`src/rtl/ptos_pkg.sv`:
```
// ptos_pkg: shared constants and helpers for the lane serializer.
//   K28_5          - comma symbol used as the default idle symbol
//   ptos_slot_len  - bits per slot; one extra parity bit when the build
//                    defines PTOS_PARITY_EN
//   ptos_first_bit - index of the bit that leaves the shifter first
package ptos_pkg;

    localparam logic [7:0] K28_5 = 8'hBC;

    function automatic int ptos_slot_len(input int data_w);
`ifdef PTOS_PARITY_EN
        return data_w + 1;
`else
        return data_w;
`endif
    endfunction

    function automatic int ptos_first_bit(input int data_w, input bit msb_first);
        return msb_first ? data_w - 1 : 0;
    endfunction

endpackage

```
`src/rtl/ptos_lane_shifter.sv`:
```
// ptos_lane_shifter: one serial lane. Loads a DATA_W symbol at each slot
// boundary and shifts it out one bit per clk in the configured order.
// With PTOS_PARITY_EN defined, an even-parity bit of the loaded symbol is
// presented while par_sel is high (the last bit of the slot).
// Ports:
//   clk, reset  - bit clock, asynchronous active-high reset
//   load        - capture sym on this edge (slot boundary)
//   par_sel     - (PTOS_PARITY_EN only) select the parity bit for output
//   sym         - symbol to load (data byte or idle symbol)
//   out_s       - serial output bit
module ptos_lane_shifter
    import ptos_pkg::*;
#(
    parameter int                DATA_W    = 8,
    parameter logic [DATA_W-1:0] IDLE_SYM  = DATA_W'(K28_5),
    parameter bit                MSB_FIRST = 1'b1
) (
    input  logic              clk,
    input  logic              reset,
    input  logic              load,
`ifdef PTOS_PARITY_EN
    input  logic              par_sel,
`endif
    input  logic [DATA_W-1:0] sym,
    output logic              out_s
);

    localparam int FIRST = ptos_first_bit(DATA_W, MSB_FIRST);

    logic [DATA_W-1:0] shift_reg;

    // Shift toward the output end so the next bit always sits at FIRST.
    always_ff @(posedge clk or posedge reset) begin
        if (reset) begin
            shift_reg <= IDLE_SYM;
        end else if (load) begin
            shift_reg <= sym;
        end else if (MSB_FIRST) begin
            shift_reg <= shift_reg << 1;
        end else begin
            shift_reg <= shift_reg >> 1;
        end
    end

`ifdef PTOS_PARITY_EN
    logic par_reg;

    // Parity is latched at load time so it survives the data being shifted out.
    always_ff @(posedge clk or posedge reset) begin
        if (reset) begin
            par_reg <= ^IDLE_SYM;
        end else if (load) begin
            par_reg <= ^sym;
        end
    end

    assign out_s = par_sel ? par_reg : shift_reg[FIRST];
`else
    assign out_s = shift_reg[FIRST];
`endif

endmodule

```
`src/rtl/ptos_lane_serializer.sv`:
```
// ptos_lane_serializer: multi-lane parallel-to-serial converter.
// Accepts LANES*DATA_W-bit words over valid/ready into a one-deep hold
// register and emits them as fixed-length slots, one bit per lane per clk.
// Idle slots carry IDLE_SYM; the first SYNC_SLOTS slots after reset are
// always idle. Build option: define PTOS_PARITY_EN to append one even-parity
// bit per lane to every slot.
// Ports:
//   clk, reset  - bit clock, asynchronous active-high reset
//   in_data     - parallel word, lane i = in_data[i*DATA_W +: DATA_W]
//   in_valid    - word present
//   in_ready    - hold register empty; transfer when in_valid & in_ready
//   out_s       - serial bit per lane
//   out_valid   - current slot carries accepted data
//   out_sof     - first bit of each slot
module ptos_lane_serializer
    import ptos_pkg::*;
#(
    parameter int                DATA_W     = 8,
    parameter int                LANES      = 1,
    parameter logic [DATA_W-1:0] IDLE_SYM   = DATA_W'(K28_5),
    parameter int                SYNC_SLOTS = 4,
    parameter bit                MSB_FIRST  = 1'b1
) (
    input  logic                    clk,
    input  logic                    reset,
    input  logic [LANES*DATA_W-1:0] in_data,
    input  logic                    in_valid,
    output logic                    in_ready,
    output logic [LANES-1:0]        out_s,
    output logic                    out_valid,
    output logic                    out_sof
);

    localparam int SLOT_LEN = ptos_slot_len(DATA_W);
    localparam int CNT_W    = $clog2(SLOT_LEN + 1);
    localparam int SYNC_W   = $clog2(SYNC_SLOTS + 1);
    localparam logic [CNT_W-1:0] LAST_BIT = CNT_W'(SLOT_LEN - 1);

    logic [CNT_W-1:0]        slot_cnt_reg;
    logic [SYNC_W-1:0]       sync_cnt_reg;
    logic                    hold_valid_reg;
    logic [LANES*DATA_W-1:0] hold_data_reg;
    logic                    out_valid_reg;

    logic slot_end;
    logic sync_done;
    logic load_data;
    logic accept;

    assign slot_end  = (slot_cnt_reg == LAST_BIT);
    // sync_cnt_reg counts idle slots still owed, including the current one;
    // data may be loaded at the end of the last owed slot.
    assign sync_done = (sync_cnt_reg <= SYNC_W'(1));
    assign load_data = slot_end & sync_done & hold_valid_reg;
    assign accept    = in_valid & ~hold_valid_reg;

    assign in_ready  = ~hold_valid_reg;
    assign out_valid = out_valid_reg;
    assign out_sof   = (slot_cnt_reg == '0);

    always_ff @(posedge clk or posedge reset) begin
        if (reset) begin
            slot_cnt_reg <= '0;
        end else if (slot_end) begin
            slot_cnt_reg <= '0;
        end else begin
            slot_cnt_reg <= slot_cnt_reg + CNT_W'(1);
        end
    end

    always_ff @(posedge clk or posedge reset) begin
        if (reset) begin
            sync_cnt_reg <= SYNC_W'(SYNC_SLOTS);
        end else if (slot_end && (sync_cnt_reg != '0)) begin
            sync_cnt_reg <= sync_cnt_reg - SYNC_W'(1);
        end
    end

    // Accept and load are mutually exclusive: accept needs an empty hold,
    // load needs a full one.
    always_ff @(posedge clk or posedge reset) begin
        if (reset) begin
            hold_valid_reg <= 1'b0;
            hold_data_reg  <= '0;
        end else if (accept) begin
            hold_valid_reg <= 1'b1;
            hold_data_reg  <= in_data;
        end else if (load_data) begin
            hold_valid_reg <= 1'b0;
        end
    end

    always_ff @(posedge clk or posedge reset) begin
        if (reset) begin
            out_valid_reg <= 1'b0;
        end else if (slot_end) begin
            out_valid_reg <= load_data;
        end
    end

`ifdef PTOS_PARITY_EN
    logic par_sel;
    assign par_sel = (slot_cnt_reg == CNT_W'(DATA_W));
`endif

    generate
        for (genvar gi = 0; gi < LANES; gi++) begin : g_lane
            logic [DATA_W-1:0] lane_sym;

            assign lane_sym = load_data ? hold_data_reg[gi*DATA_W +: DATA_W] : IDLE_SYM;

            ptos_lane_shifter #(
                .DATA_W    (DATA_W),
                .IDLE_SYM  (IDLE_SYM),
                .MSB_FIRST (MSB_FIRST)
            ) u_shifter (
                .clk     (clk),
                .reset   (reset),
                .load    (slot_end),
`ifdef PTOS_PARITY_EN
                .par_sel (par_sel),
`endif
                .sym     (lane_sym),
                .out_s   (out_s[gi])
            );
        end
    endgenerate

endmodule

```
`config.mk`:
```
export PLATFORM = ihp-sg13g2
export DESIGN_NAME = ptos_lane_serializer
export DESIGN_NICKNAME = d
export VERILOG_FILES = /design/src/rtl/ptos_pkg.sv /design/src/rtl/ptos_lane_shifter.sv /design/src/rtl/ptos_lane_serializer.sv
export SDC_FILE = /design/constraint.sdc
export NUM_CORES = 1
export LEC_CHECK = 0
export BUFFER_PORTS_ARGS = -buffer_cell sg13g2_buf_2
export CAP_MARGIN = 20
export CORE_AREA = 20 20 83 86
export CTS_BUF_LIST = sg13g2_buf_16
export CTS_CLUSTER_SIZE = 8
export DETAILED_ROUTE_END_ITERATION = 10
export DIE_AREA = 0 0 103 106
export PLACE_DENSITY = 0.74
export RECOVER_POWER = 50
export SETUP_SLACK_MARGIN = 0.5
export SLEW_MARGIN = 40
export SYNTH_ARGS = -nofsm -noshare
export SYNTH_HDL_FRONTEND = slang
export SYNTH_SLANG_ARGS = --single-unit
```
`constraint.sdc`:
```
create_clock -name clk -period 1.95 [get_ports clk]
set_input_delay 0.0975 -clock clk [delete_from_list [all_inputs] [get_ports clk]]
set_output_delay 0.0975 -clock clk [all_outputs]
set_load 0.01 [all_outputs]
```
# ---- After elaboration in Yosys (flattened, before gate mapping)
# Index checks and enable logic that the tools add are counted.
dict set report totals {
  rom_bits 0
  ram_bits 0
  wordCells 23
  register_bits 25
  n_memories 0
  input_bits 11
  latch_bits 0
}
dict set report op_classes {
  eq_ne 1
  n_bitwise 4
  addsub 2
  n_mux 5
  reduce_logical 4
  mul 0
  n_lt_le_gt_ge 1
  n_shift 0
  div 0
}
# cell n
set ops {}
lappend ops {{8-bit two-way mux} 2}
lappend ops {{4-bit by 1-bit adder with 4-bit output (second input constant)} 1}
lappend ops {{4-bit by 3-bit == test with 1-bit output (second input constant)} 1}
lappend ops {{4-bit logical NOT} 1}
lappend ops {{4-bit two-way mux} 1}
lappend ops {{1-bit AND} 3}
lappend ops {{3-bit by 1-bit <= comparator with 1-bit output (second input constant)} 1}
lappend ops {{3-bit nonzero test} 1}
lappend ops {{3-bit by 1-bit subtractor with 3-bit output (second input constant)} 1}
lappend ops {{1-bit two-way mux} 2}
lappend ops {{2-bit nonzero test} 1}
lappend ops {{1-bit logical AND} 1}
lappend ops {{1-bit inverter} 1}

# ---- Longest topological paths before layout
# Gate-level depths: netlist (run 1).
dict set report logic_depth {
  word_depth 5
  ltp_mapped 4
  depth_no_buf 3
}

# ---- By module
# A second synthesis (run 1) with hierarchy kept.
dict set report unflattened {
  cells_unflattened 83
  area_unflattened_um2 1890.6
}
# mod seq_area_each_um2 cells_per_inst area_per_inst_um2 instances
set modules_own_cells {}
lappend modules_own_cells {ptos_lane_serializer 832.8 58 1290.0 1}
lappend modules_own_cells {ptos_lane_shifter 391.9 25 600.6 1}

# ---- Least setup slack after synthesis (run 1)
# Ideal clock, no wire load.
dict set report synth_path {
  path_type {reg2reg}
  from {register slot_cnt_reg[0]}
  to {register sync_cnt_reg[1]}
  arrival_ns 0.672
  n_path_buf 1
  path_stages_with_launch 5
  slack_ns 1.156
  setup_ns 0.122
  required_time_ns 1.828
  cell_sequence {dfrbpq_1 -> nand3_1 -> buf_4 -> nor3_2 -> mux2_1}
}
dict set report synth_between {
  elab_chain_cells 2
}
# item line_no
set synth_rtl {}
lappend synth_rtl {{from (decl)} ptos_lane_serializer.sv:39} ;# logic [CNT_W-1:0] slot_cnt_reg;
lappend synth_rtl {{from (signal assigned)} ptos_lane_serializer.sv:67} ;# slot_cnt_reg <= slot_cnt_reg + CNT_W'(1);
lappend synth_rtl {{4-bit by 3-bit == test with 1-bit output} ptos_lane_serializer.sv:50} ;# assign slot_end = (slot_cnt_reg == LAST_BIT);
lappend synth_rtl {{1-bit logical AND} ptos_lane_serializer.sv:74} ;# end else if (slot_end && (sync_cnt_reg != '0)) begin
lappend synth_rtl {{to (signal assigned)} ptos_lane_serializer.sv:73} ;# sync_cnt_reg <= SYNC_W'(SYNC_SLOTS);
lappend synth_rtl {{to (signal assigned)} ptos_lane_serializer.sv:75} ;# sync_cnt_reg <= sync_cnt_reg - SYNC_W'(1);
lappend synth_rtl {{to (decl)} ptos_lane_serializer.sv:40} ;# logic [SYNC_W-1:0] sync_cnt_reg;
# Every way passes these cells.
# A chain may end at the register's enable or synchronous reset.

# ---- Final worst setup path (run 1)
dict set report layout_path {
  from {register slot_cnt_reg[0]}
  to {register g_lane[0].u_shifter.shift_reg[4]}
}
dict set report layout_between {
  elab_chain_cells 5
}
# item line_no
set layout_rtl {}
lappend layout_rtl {{4-bit by 3-bit == test with 1-bit output (*)} ptos_lane_serializer.sv:50}
lappend layout_rtl {{1-bit AND (2 in a row)} ptos_lane_serializer.sv:54} ;# assign load_data = slot_end & sync_done & hold_valid_reg;
lappend layout_rtl {{8-bit two-way mux} ptos_lane_serializer.sv:110} ;# assign lane_sym = load_data ? hold_data_reg[gi*DATA_W +: DATA_W] : IDLE_SYM;
lappend layout_rtl {{8-bit two-way mux (*)} ptos_lane_shifter.sv:36} ;# end else if (load) begin
lappend layout_rtl {{to (signal assigned)} ptos_lane_shifter.sv:37} ;# shift_reg <= sym;
lappend layout_rtl {{to (signal assigned)} ptos_lane_shifter.sv:39} ;# shift_reg <= shift_reg << 1;
lappend layout_rtl {{to (signal assigned)} ptos_lane_shifter.sv:41} ;# shift_reg <= shift_reg >> 1;
lappend layout_rtl {{to (decl)} ptos_lane_shifter.sv:30} ;# logic [DATA_W-1:0] shift_reg;
# Mark *: on every way between the ends. The rest lies on a longest branch, timed or not.

==> flow_summary.json, run 1 <==
{
  "status": "completed",
  "cap_viol_max_count": 0,
  "syn_avg_cell_area_um2": 21.25,
  "worstMarginPinSlew_ps": 214.3,
  "drc": 0,
  "htree_levels": 2,
  "final_nets": 121,
  "layout_setup_ws_ps": 838.8,
  "io_pins": 15,
  "grt.overflow.total": 0,
  "hold_viol_final": 0,
  "netlist_instances": 86,
  "skew_ps": 0.3934,
  "synth_top_area_frac": 0.6703,
  "seq_area_um2": 1225,
  "finalPower_mw": 1.316,
  "track_usage": 0.03863,
  "synth_cell_types": 21,
  "final.period_utilization": 0.5698,
  "drv_slew": 0,
  "synth_seq_area_share": 0.6703,
  "arrival_ps": 1110,
  "final-setup-viol-count": 0,
  "yosysWarnings": 1,
  "taps": 0,
  "path_cells": "nand3_1, or4_1, buf_1, o21ai_1",
  "area_growth_pct": 20.16,
  "fillCellCount": 195,
  "clockRootBuffer": "buf_16",
  "use_metal2": 0.1122,
  "ctsHoldBuffers": 0,
  "rsz0062_at_grt": "no",
  "gp_congestion": 0.4881,
  "dr_wl_metal3_um": 988,
  "insertedDiodeCount": 0,
  "whs_path_depth": 3,
  "ff2ff_setup_slack_ps": 840,
  "critPathMaxStageDelay_ps": 260,
  "layout-drive-gt1-share": 0.1532,
  "yosysMostFrequentCell": "dfrbpq_1",
  "first_global_vias": 656,
  "slowest_stage": "or4_1",
  "floorplan.rows": 16,
  "reg2reg_from": "slot_cnt_reg[0]$_DFF_PP0_",
  "reg2reg_depth": 4,
  "dieArea_um2": 10920,
  "synth_area_leader_cell": "dfrbpq_1",
  "clock_latency_ps": 130,
  "endpoint_kind": "flop",
  "wl_metal2_mm": 1.609,
  "p_leak_nw": 114.3,
  "clk_pin_slew_worst_paths_ps": 20,
  "ys_top_cells_by_area": "dfrbpq_1 67%, o21ai_1 8.9%, mux2_1 7.0%",
  "critPathLaunchType": "flop",
  "start_util": 0.4841,
  "drt_iter0_markers": 37,
  "synthFlopType": "dfrbpq_1",
  "use_metal3": 0.05168,
  "multi_input_area_um2": 491.7,
  "drt_wl_total_mm": 2.599,
  "ant_nets": 0,
  "port_buffers": 14,
  "route.vias.total": 598,
  "core_area_um2": 3774,
  "yosys-top-cells-count": "25 x dfrbpq_1, 18 x o21ai_1, 12 x inv_1, 7 x mux2_1, 4 x nand2_1",
  "drv_fanout": 0,
  "cp_max_fo": 8,
  "grt_pass1_wl_mm": 4.240,
  "fmax_mhz": 899.9,
  "cts-resized-gates": 0,
  "p_per_area_nw_per_um2": 599.5,
  "setup_tns_ps": 0,
  "grt_use_metal4": 0,
  "fp.dieH_um": 106,
  "cts_tree": "done",
  "synth_area_um2": 1827,
  "numCtsBuffers": 5,
  "synth.net_count": 97,
  "crit_type": "reg2reg",
  "wl_per_cell_um": 23.41,
  "grt_max_degree": 9,
  "clock_sinks": 25,
  "vias_per_cell": 5.387,
  "clockBufferDepth": 2,
  "busiest_layer": "Metal2",
  "cp.required_ps": 1950,
  "relSlewSlack": 0.9145,
  "post-cts-setup-buffers": 0,
  "hpwl_mm": 1.885,
  "die_width_um": 103,
  "dr.pass1.iters": 4,
  "timing.rr.end": "g_lane[0].u_shifter.shift_reg[4]$_DFF_PP1_",
  "antenna_found_initial": 0,
  "wl_metal4_um": 2,
  "hold_start": "in_data[0]",
  "synth.ff_latch_count": 25,
  "pre_cts_ws_ps": 852.7,
  "hold_end": "hold_data_reg[0]$_DFFE_PP0P_",
  "min_path_type": "in2reg",
  "layout_min_cycle_time_ps": 1111,
  "ir_drop_mv": 6.233
}
## worst max path at each step
stage / start / slack, ps / endpoint
after floorplan: slot_cnt_reg[0]$_DFF_PP0_ / 1160 / sync_cnt_reg[1]$_DFFE_PP0P_
after global placement: slot_cnt_reg[0]$_DFF_PP0_ / 920 / g_lane[0].u_shifter.shift_reg[3]$_DFF_PP1_
after detailed placement: slot_cnt_reg[0]$_DFF_PP0_ / 850 / g_lane[0].u_shifter.shift_reg[4]$_DFF_PP1_
after CTS: slot_cnt_reg[0]$_DFF_PP0_ / 830 / g_lane[0].u_shifter.shift_reg[4]$_DFF_PP1_
after global routing: slot_cnt_reg[0]$_DFF_PP0_ / 720 / g_lane[0].u_shifter.shift_reg[1]$_DFF_PP0_
final: slot_cnt_reg[0]$_DFF_PP0_ / 840 / g_lane[0].u_shifter.shift_reg[4]$_DFF_PP1_
## metal layers
metal | part of all wire | up-vias
Metal5 | 0 | -
Metal1 | - | 350
Metal2 | 0.62 | 246
Metal3 | 0.38 | 2
Metal4 | 0.00077 | 0
## cells in the final DEF, fill, tap and decap left out
master and instances:
or2_1 1, nor2b_1 2, a21o_1 1, nand2_1 4, nand3_1 1, nor3_2 1
xnor2_1 1, inv_1 15, nor2_1 2, dfrbpq_1 25, nand2b_1 1, nor4_1 1
xor2_1 1, buf_16 5, o21ai_1 18, and2_1 2, nor2_2 1, buf_1 11
mux2_1 7, or4_1 1, buf_2 10
## stage by stage
stage | hold slack, ps | std cells | util | instance area, um2
final | 126.7 | 111 | 0.5817 | 2195
after global placement | 259.1 | 103 | 0.5192 | 1960
after detailed placement | 265.1 | 103 | 0.5192 | 1960
after CTS | 122.1 | 111 | 0.5837 | 2203
after global routing | 138.8 | 111 | 0.5817 | 2195
after floorplan | 193.1 | 86 | - | 1827
## power by group
| group | internal (mW) | switching, mW | total (mW) |
|---|---|---|---|
| sequential | 0.732 | 0.00936 | 0.741 |
| combinational | 0.0236 | 0.0251 | 0.0486 |
| clock | 0.378 | 0.149 | 0.526 |
## layout make-up
type,instances,share of cell area
multi-input combinational,45,0.2240
timing repair buffer,21,0.07769
sequential,25,0.5579
clock buffer,5,0.1033
clock inverter,3,0.007438
inverter,12,0.02975
## critical path, delay by kind of cell, from the launching register on
family,cells,cell delay [ps]
DFF,1,220
buffers and inverters,1,160
and+or+nand+nor,2,490
AOI/OAI and AO/OA,1,100
## cell families after synthesis
kind of cell              share of synthesized area
DFF                                          0.6703
buffers and inverters                       0.06058
xor gates and xnor gates                    0.01589
muxes                                       0.06951
and+or+nand+nor                             0.08739
AOI/OAI and AO/OA                           0.09633
Power figures use the tool's default switching activity.
==> run 2: changes to the inputs <==
Settings changed: PLACE_DENSITY 0.74 to 0.76.
Clock period 1.95 ns to 1 ns, I/O delays scaled along.
==> flow_summary.json, run 2 (synthesized netlist as in run 1, its figures left out) <==
{
  "status": "completed",
  "worstMarginPinSlew_ps": 229.1,
  "grt_max_degree": 9,
  "vias_per_cell": 5.234,
  "taps": 0,
  "hold_start": "in_data[1]",
  "drc": 0,
  "fmax_mhz": 1180,
  "drv_fanout": 0,
  "cp.required_ps": 1010,
  "track_usage": 0.04123,
  "area_growth_pct": 33.76,
  "min_path_type": "in2reg",
  "path_cells": "nand3_1, buf_2, buf_1, nor2_2, mux2_1",
  "die_width_um": 103,
  "critPathMaxStageDelay_ps": 180,
  "drt_iter0_markers": 34,
  "port_buffers": 14,
  "wl_metal2_mm": 1.718,
  "p_leak_nw": 100.5,
  "ir_drop_mv": 4.907,
  "numCtsBuffers": 5,
  "clock_latency_ps": 130,
  "ant_nets": 0,
  "rsz0062_at_grt": "yes",
  "insertedDiodeCount": 0,
  "htree_levels": 2,
  "final_nets": 134,
  "cts_tree": "done",
  "ctsHoldBuffers": 0,
  "first_global_vias": 682,
  "fp.dieH_um": 106,
  "final.period_utilization": 0.8473,
  "cap_viol_max_count": 0,
  "layout-drive-gt1-share": 0.3145,
  "layout_common_cells": "21 x dfrbpq_1, 18 x o21ai_1, 15 x buf_2",
  "io_pins": 15,
  "multi_input_area_um2": 509.8,
  "endpoint_kind": "flop",
  "clk_pin_slew_worst_paths_ps": 20,
  "reg2reg_from": "slot_cnt_reg[2]$_DFF_PP0_",
  "relSlewSlack": 0.9086,
  "p_per_area_nw_per_um2": 1064,
  "fillCellCount": 201,
  "cp_max_fo": 3,
  "dr.pass1.iters": 3,
  "clockRootBuffer": "buf_16",
  "wl_metal4_um": 13,
  "drt_wl_total_mm": 2.907,
  "clock_sinks": 25,
  "start_util": 0.4841,
  "dpl_cell_area_um2": 2001,
  "dieArea_um2": 10920,
  "route.vias.total": 649,
  "hold_viol_final": 0,
  "critical_path.top_delay_family": "buffers and inverters",
  "drv_slew": 0,
  "clockBufferDepth": 2,
  "crit_buf_inv": 2,
  "startpoint": "slot_cnt_reg[2]$_DFF_PP0_",
  "skew_ps": 1.245,
  "layout_min_cycle_time_ps": 847.3,
  "floorplan.rows": 16,
  "wl_per_cell_um": 23.44,
  "final_common_cell": "dfrbpq_1",
  "grt_pass1_wl_mm": 4.557,
  "slowest_stage": "dfrbpq_2",
  "arrival_ps": 860,
  "setup_tns_ps": 0,
  "stdcell_area_um2": 2444,
  "crit_type": "reg2reg",
  "core_area_um2": 3774,
  "final-setup-viol-count": 0,
  "fin_hold_ws_ps": 78.39,
  "dr_wl_metal3_mm": 1.174,
  "grt.overflow.total": 0,
  "antenna_found_initial": 0,
  "hpwl_mm": 1.890,
  "finalPower_mw": 2.600,
  "seq_area_um2": 1232,
  "critPathLaunchType": "flop",
  "gp_congestion": 0.4947
}
-- run 2: tightest hold or removal path, stage by stage --
cell,delay (ps)
buf_2,60
nand2_2,30
o21ai_1,30
-- run 2: per-layer routing --
layer / vias up / track usage / share of wire
Metal5: - / 0 / 0
Metal4: 0 / 0 / 0.0045
Metal3: 2 / 0.05892 / 0.40
Metal2: 270 / 0.1145 / 0.59
Metal1: 377 / - / -
-- run 2: path summary, 6_finish.rpt --
check,slack (ps),cells after the start,to
worst max register to register,150,5,sync_cnt_reg[0]$_DFFE_PP0P_
min in group asynchronous,250,2,out_valid$_DFFE_PP0P_
worst min register to register,280,1,g_lane[0].u_shifter.shift_reg[2]$_DFF_PP1_
worst max-delay path,150,5,sync_cnt_reg[0]$_DFFE_PP0P_
worst min-delay path,80,3,hold_data_reg[1]$_DFFE_PP0P_
max in group asynchronous,450,3,g_lane[0].u_shifter.shift_reg[7]$_DFF_PP1_
-- run 2: per-stage QoR --
stage                     setup WS (ps)    util  cells
after global routing              91.09  0.6476    124
final                             152.7  0.6476    124
after detailed placement          103.2  0.5303    105
after CTS                         153.7  0.6279    124
after global placement            122.4  0.5303    105
after floorplan                   237.6       -     86
-- run 2: final cells by class --
cell class,count,area share
flip-flops and latches,25,0.5041
multi-input cells,45,0.2086
repair buffers,34,0.1589
clock buffers,5,0.09280
inverters,12,0.02895
clock inverters,3,0.006682
-- run 2: repair_timing --
| action | in CTS | in global routing |
|---|---|---|
| pin swaps | 3 | 1 |
| endpoints found under the setup margin | 24 | 42 |
| cloned | 0 | 0 |
| setup buffers | 11 | 0 |
| gates resized for setup | 11 | 10 |
-- run 2: power by group --
part / internal, mW / switching (mW)
Combinational: 0.0689 / 0.0593
Clock: 0.737 / 0.285
Sequential: 1.43 / 0.0200
==> run 3: changes to the inputs <==
Settings changed: ABC_AREA set to 1, PLACE_DENSITY 0.76 to 0.75.
Clock period 1 ns to 0.9 ns, I/O delays scaled along.
==> flow_summary.json, run 3 <==
{
  "synth_area_leader_cell": "dfrbpq_1",
  "status": "completed",
  "use_metal3": 0.06320,
  "numCtsBuffers": 5,
  "synth_top_area_frac": 0.6516,
  "ys_top_cells_by_area": "dfrbpq_1 65%, nand2_1 6.2%, nand3_1 4.8%",
  "synth_cell_types": 20,
  "yosysMostFrequentCell": "dfrbpq_1",
  "fillCellCount": 175,
  "synthFlopType": "dfrbpq_1",
  "synth_area_um2": 1880,
  "crit_buf_inv": 2,
  "endpoint_kind": "flop",
  "first_global_vias": 792,
  "wl_per_cell_um": 21.05,
  "use_metal2": 0.1163,
  "final_nets": 156,
  "antenna_found_initial": 0,
  "fin_hold_ws_ps": 80.09,
  "clock_sinks": 25,
  "min_path_type": "in2reg",
  "grt_use_metal4": 0,
  "dp.cells": 122,
  "die_width_um": 103,
  "critPathMaxStageDelay_ps": 180,
  "drc": 0,
  "hpwl_mm": 2.017,
  "fmax_mhz": 1281,
  "syn_avg_cell_area_um2": 18.43,
  "gp_congestion": 0.4858,
  "skew_ps": 2.271,
  "insertedDiodeCount": 0,
  "p_per_area_nw_per_um2": 1088,
  "critical_path.top_delay_family": "simple AND/OR/NAND/NOR gates",
  "layout_setup_ws_ps": 119.3,
  "drv_fanout": 0,
  "cts_tree": "done",
  "port_buffers": 14,
  "cp_max_fo": 4,
  "clk_pin_slew_worst_paths_ps": 20,
  "floorplan.rows": 16,
  "clockRootBuffer": "buf_16",
  "dieArea_um2": 10920,
  "layout.cells.non_filler": 146,
  "core_area_um2": 3774,
  "busiest_layer": "Metal2",
  "crit_type": "reg2reg",
  "synth.net_count": 113,
  "layout_common_cells": "20 x dfrbpq_1, 17 x inv_1, 17 x buf_2",
  "yosys-top-cells-count": "25 x dfrbpq_1, 16 x inv_1, 16 x nand2_1, 10 x nand3_1, 10 x nor2_1",
  "htree_levels": 2,
  "final.period_utilization": 0.8674,
  "cp.required_ps": 920,
  "drv_slew": 0,
  "layout-drive-gt1-share": 0.4041,
  "drt_wl_total_mm": 3.073,
  "grt_pass1_wl_mm": 4.932,
  "start_util": 0.4981,
  "final_common_cell": "dfrbpq_1",
  "worstMarginPinSlew_ps": 215.1,
  "pre_cts_ws_ps": -4.300,
  "relSlewSlack": 0.9142,
  "synth.ff_latch_count": 25,
  "synth_seq_area_share": 0.6516,
  "layout_min_cycle_time_ps": 780.7,
  "arrival_ps": 800,
  "clockBufferDepth": 2,
  "yosysWarnings": 1,
  "cap_viol_max_count": 0,
  "io_pins": 15,
  "critPathLaunchType": "flop",
  "ir_drop_mv": 17.64,
  "path_cells": "nand2_2, nor3_2, buf_2, buf_1, nand3_1, nand2_1",
  "grt_max_degree": 9,
  "area_growth_pct": 40.44,
  "rsz0062_at_grt": "yes",
  "p_leak_nw": 94.94,
  "route.vias.total": 758,
  "fp.dieH_um": 106,
  "netlist_instances": 102,
  "grt.overflow.total": 0,
  "slowest_stage": "dfrbpq_2",
  "clock_latency_ps": 130,
  "track_usage": 0.04287,
  "ant_nets": 0,
  "vias_per_cell": 5.192,
  "dr.pass1.iters": 4,
  "final-setup-viol-count": 0,
  "taps": 0,
  "ctsHoldBuffers": 0,
  "hold_viol_final": 0,
  "drt_iter0_markers": 57
}
-- run 3: repair_timing --
item / 4_1_cts / 5_1_grt
setup buffers: 12 / 4
pin swaps: 12 / 5
resized for setup: 22 / 15
setup endpoints to repair: 39 / 36
-- run 3: power breakdown --
part           internal [mW]  total (mW)  switching [mW]
Clock                  0.818        1.13           0.316
Combinational         0.0770       0.150          0.0726
Sequential              1.57        1.59          0.0162
-- run 3: cell type report --
cell class | instances | area [um2] | area share
Clock buffer | 5 | 226.8 | 0.08591
Clock inverter | 3 | 16.33 | 0.006186
Inverter | 17 | 105.2 | 0.03986
Multi-Input combinational cell | 58 | 596.9 | 0.2261
Sequential cell | 25 | 1234 | 0.4674
Timing Repair Buffer | 38 | 460.9 | 0.1746
-- run 3: final timing paths --
path | endpoint | start | cells past startpoint | slack [ps]
min | hold_data_reg[0]$_DFFE_PP0P_ | in_data[0] | 3 | 80
max in group asynchronous | hold_data_reg[7]$_DFFE_PP0P_ | reset | 3 | 390
max reg2reg | sync_cnt_reg[0]$_DFFE_PP0P_ | slot_cnt_reg[0]$_DFF_PP0_ | 6 | 120
min reg2reg | g_lane[0].u_shifter.shift_reg[0]$_DFF_PP0_ | hold_data_reg[0]$_DFFE_PP0P_ | 2 | 270
min in group asynchronous | hold_data_reg[6]$_DFFE_PP0P_ | reset | 2 | 220
max | sync_cnt_reg[0]$_DFFE_PP0P_ | slot_cnt_reg[0]$_DFF_PP0_ | 6 | 120
-- run 3: kinds of logic (layout without fill, tap and decap cells) --
logic type                Yosys count  in the layout  share of synthesized area
AOI/OAI and AO/OA                   9              9                    0.04631
xor gates and xnor gates            2              2                    0.01544
buffers and inverters              19             63                    0.06757
DFF                                25             25                     0.6516
muxes                               2              2                    0.01931
and+or+nand+nor                    45             45                     0.1998
-- run 3: worst reg2reg max path, stage delays in order, from the launching register on --
cell	delay (ps)
dfrbpq_2	180
nand2_2	70
nor3_2	120
buf_2	130
buf_1	70
nand3_1	60
nand2_1	40
-- run 3: layer usage --
metal,routed length (um),part of all wire
Metal2,1774,0.58
Metal3,1239,0.40
Metal4,59,0.019
Metal5,0,0
-- run 3: metrics by stage --
step | power, mW | util | TNS [ps] | cell area (um2)
final | 2.873 | 0.6995 | 0 | 2640
after CTS | 2.889 | 0.6712 | 0 | 2533
after detailed placement | 1.722 | 0.5529 | -5.661 | 2087
after floorplan | 1.672 | - | 0 | 1931
after global routing | 2.951 | 0.6995 | 0 | 2640
after global placement | 1.717 | 0.5529 | 0 | 2087
